**src/rtl/bus_synchronizer.sv**
```systemverilog
// Multi-flop synchronizer for a gray-coded bus crossing into the clk domain.
// Each bit runs through an identical STAGE_COUNT-deep flop chain; no cross-bit logic.
module bus_synchronizer #(
  parameter int STAGE_COUNT = 2,
  parameter int BUS_WIDTH   = 4
) (
  input  logic                 clk,
  input  logic                 reset,
  input  logic [BUS_WIDTH-1:0] asynchronous_data,
  output logic [BUS_WIDTH-1:0] synchronous_data
);

  if (STAGE_COUNT < 2) begin : g_bad_stage_count
    $error("bus_synchronizer: STAGE_COUNT must be >= 2");
  end
  if (BUS_WIDTH < 1) begin : g_bad_bus_width
    $error("bus_synchronizer: BUS_WIDTH must be >= 1");
  end

  // Stage registers are marked as synchronizer cells so tools keep them adjacent and unretimed.
  (* ASYNC_REG = "TRUE", dont_touch = "true" *)
  logic [BUS_WIDTH-1:0] r_stage [STAGE_COUNT];

  always_ff @(posedge clk or posedge reset) begin
    if (reset) begin
      for (int k = 0; k < STAGE_COUNT; k++) begin
        r_stage[k] <= '0;
      end
    end else begin
      r_stage[0] <= asynchronous_data;
      for (int k = 1; k < STAGE_COUNT; k++) begin
        r_stage[k] <= r_stage[k-1];
      end
    end
  end

  assign synchronous_data = r_stage[STAGE_COUNT-1];

endmodule

```
**config.mk**
```make
export PLATFORM = ihp-sg13g2
export DESIGN_NAME = bus_synchronizer
export DESIGN_NICKNAME = d
export VERILOG_FILES = /design/src/rtl/bus_synchronizer.sv
export SDC_FILE = /design/constraint.sdc
export NUM_CORES = 1
export LEC_CHECK = 0
export BUFFER_PORTS_ARGS = -buffer_cell sg13g2_buf_2
export CORE_AREA = 22 22 85 88
export DETAILED_ROUTE_END_ITERATION = 8
export DIE_AREA = 0 0 107 110
export PLACE_DENSITY_LB_ADDON = 0.2
export SKIP_LAST_GASP = 1
export SLEW_MARGIN = 15
export SYNTH_ARGS = -nofsm -noshare
export SYNTH_HDL_FRONTEND = slang
export SYNTH_SLANG_ARGS = --single-unit
```
**constraint.sdc**
```tcl
create_clock -name clk -period 0.8 [get_ports clk]
set_input_delay 0.08 -clock clk [delete_from_list [all_inputs] [get_ports clk]]
set_output_delay 0.08 -clock clk [all_outputs]
set_load 0.05 [all_outputs]
```
==> Flow_metrics.wiki <==
{| class="wikitable"
! Metric !! Value
|-
| Number of buffers inserted by port buffering || 9
|-
| Max-fanout violation count || 0
|-
| Sw frac || 13.56%
|-
| First-pass detailed-route iteration total || 1
|-
| Routed WL per cell || 30.05 um
|-
| Crit path buffers/inverters || 1
|-
| Average via count per standard cell || 4.952
|-
| Slew margin rel. || 95.22%
|-
| Worst Setup Slack post-DPL || 414.8 ps
|-
| Register area share after synthesis || 91.53%
|-
| Total inserted antenna cells || 0
|-
| Overall fraction of global-route tracks in use || 0.8806%
|-
| Reg clk slew, reported paths || 40 ps
|-
| Core footprint || 4041 um^2
|-
| Buffers inserted during post-CTS setup optimization || 0
|-
| Cell type group with the largest total delay on the critical path || flip-flops
|-
| Number of nets in the layout || 29
|-
| Well-Tap Cells || 0
|-
| Classification of the worst-slack hold path || primary input to flop
|-
| Sequence of cells on the critical path || buf_2
|-
| Wire length of the first global-routing pass || 871 um
|-
| Slack of the critical path || 254.5 ps
|-
| Post-synthesis average cell area || 32.94 um^2
|-
| Fraction of final layout cells with drive strength greater than 1 || 61.90%
|-
| Critical Path Source Type || flop
|-
| Clock sinks || 8
|-
| Area of placed instances || 480.8 um^2
|-
| Largest net degree at the start of global routing || 9
|-
| Final Instance Area || 508.0 um^2
|-
| GR Util Metal2 || 0.8170%
|-
| DRC viols || 0
|-
| Syn nets || 19
|-
| Max Root-Sink Buffers || 2
|-
| Power, Total || 730.4 uW
|-
| Setup slack of the most critical reg-to-reg path || 520 ps
|-
| Final wirelength || 631 um
|-
| Gr ovfl total || 0
|-
| Part of the power in combinational logic || 5.1%
|-
| Number of buffers added by the clock tree synthesis step || 3
|-
| Post-detailed-route count of antenna-violating nets || 0
|-
| Detailed Route Iter0 Violations || 0
|-
| Full die area || 11770 um^2
|-
| Cell at the root of the clock tree || sg13g2_buf_2
|-
| I/O pin cnt || 10
|-
| Leak || 221.2 nW
|-
| Via count of the first global-routing pass || 126
|-
| CP Class || flop to output pin
|-
| Final Hold Fails || 0
|-
| Area of the multi-input gates || 0 um^2
|-
| Part of the power in the clock network || 19.9%
|-
| Setup repair after global routing missed its margin || no
|-
| Fmax || 1833 MHz
|-
| CP max stage cell || sg13g2_dfrbpq_1
|-
| Transition time at the pin with the least slew margin || 119.9 ps
|-
| Area growth from synthesis to layout || 18.64%
|-
| Skew final || 2.230 ps
|-
| Post-synthesis cell count || 13
|-
| Count of hold buffers inserted by post-cts repair || 0
|-
| Largest fanout on the critical path || 1
|-
| Net load switching power || 99.07 uW
|-
| Crit-path max cell delay || 180 ps
|-
| Clock period minus worst slack || 545.5 ps
|-
| Detailed-route via count || 104
|-
| Post-Route Setup TNS || 0 ps
|-
| Internal || 631.1 uW
|-
| Number of maximum-capacitance violations || 0
|-
| Period utilization || 68.18%
|-
| Final hold slack || 21.63 ps
|-
| Metal4 capacity usage during global routing || 0%
|-
| Power density over cell area || 1438 nW/um^2
|-
| GRT Metal3 Usage || 2.484%
|-
| Depth of the CTS H-tree || 1
|-
| Sequential cell fraction of total power || 75.0%
|-
| Horiz. Die Dim || 107 um
|-
| Standard-cell row count || 17
|-
| Chip height || 110 um
|-
| Total number of yosys warnings || 5
|-
| Final Max Slew Viols || 0
|-
| Max rail drop VDD || 1.870 mV
|-
| Initial core utilization || 10.60%
|-
| Number of antenna violations at the first check in global routing || 0
|-
| Number of gates resized after cts || 0
|-
| # setup viols final || 0
|-
| Flip-flop and latch count after synthesis || 8
|-
| Cell area after synthesis || 428.2 um^2
|-
| TritonCTS clock tree || done
|-
| Most heavily used metal layer in global routing || Metal3
|-
| Count of multi-input combinational gates || 0
|-
| Crit path arrival time || 470 ps
|-
| Final weighted congestion in routability-driven placement || 0.5072
|-
| Worst endpoint required time || 720 ps
|-
| Clock latency on the worst-skew pair || 140 ps
|-
| Capturing element type of the critical path || output pin
|-
| Number of distinct library cells after synthesis || 3
|-
| Outcome || finished, final reports clean
|}
## sequential cells by signal (all words and copies together) (netlist names)
register          flops
r_stage               4
synchronous_data      4
## metrics by stage
stage / cells / utilization (%)
6_report: 21 / 12.57
5_1_grt: 21 / 12.57
4_1_cts: 21 / 12.57
3_5_place_dp: 18 / 11.90
3_3_place_gp: 18 / 11.90
2_1_floorplan: 13 / -
## power by group through the flow
stage | clock [mW] | combinational [mW] | sequential [mW]
after floorplan | 0 | 0.0251 | 0.552
after global placement | 0 | 0.0376 | 0.553
after detailed placement | 0 | 0.0382 | 0.553
after CTS | 0.151 | 0.0383 | 0.548
after global routing | 0.163 | 0.0396 | 0.548
final | 0.145 | 0.0376 | 0.548
## cell families (layout without fill, tap and decap cells)
| logic type | count (synthesis) | count (layout) | synth area share [%] |
|---|---|---|---|
| buffers and inverters | 5 | 13 | 8.475 |
| DFF | 8 | 8 | 91.53 |
## synth_stat cells
master           count  area share [%]
sg13g2_inv_2         1             1.7
sg13g2_buf_1         4             6.8
sg13g2_dfrbpq_1      8              92
## final cells by class
cell class	count	area, um^2
clock buffers	3	27.22
fillers	312	3533
inverters	1	7.258
flip-flops and latches	8	391.9
repair buffers	9	81.65
## layout by cell type, fill, tap and decap left out, drive strengths merged
cell / n
dfrbpq: 8
buf: 12
inv: 1
## per-layer routing
layer / vias to the layer above / routed length (um)
Metal5: - / 0
Metal4: 0 / 0
Metal3: 0 / 491
Metal2: 46 / 139
Metal1: 58 / -
## final timing paths
| kind | start | endpoint | cells past startpoint |
|---|---|---|---|
| hold / removal | asynchronous_data[2] | r_stage[6] | 1 |
| hold reg to reg | r_stage[7] | synchronous_data[3] | 0 |
| setup reg to reg | r_stage[6] | synchronous_data[2] | 0 |
| min in group asynchronous | reset | synchronous_data[0] | 2 |
| max in group asynchronous | reset | r_stage[4] | 2 |
| setup / recovery | synchronous_data[2] | synchronous_data[2] | 1 |
Power figures use the tool's default switching activity.
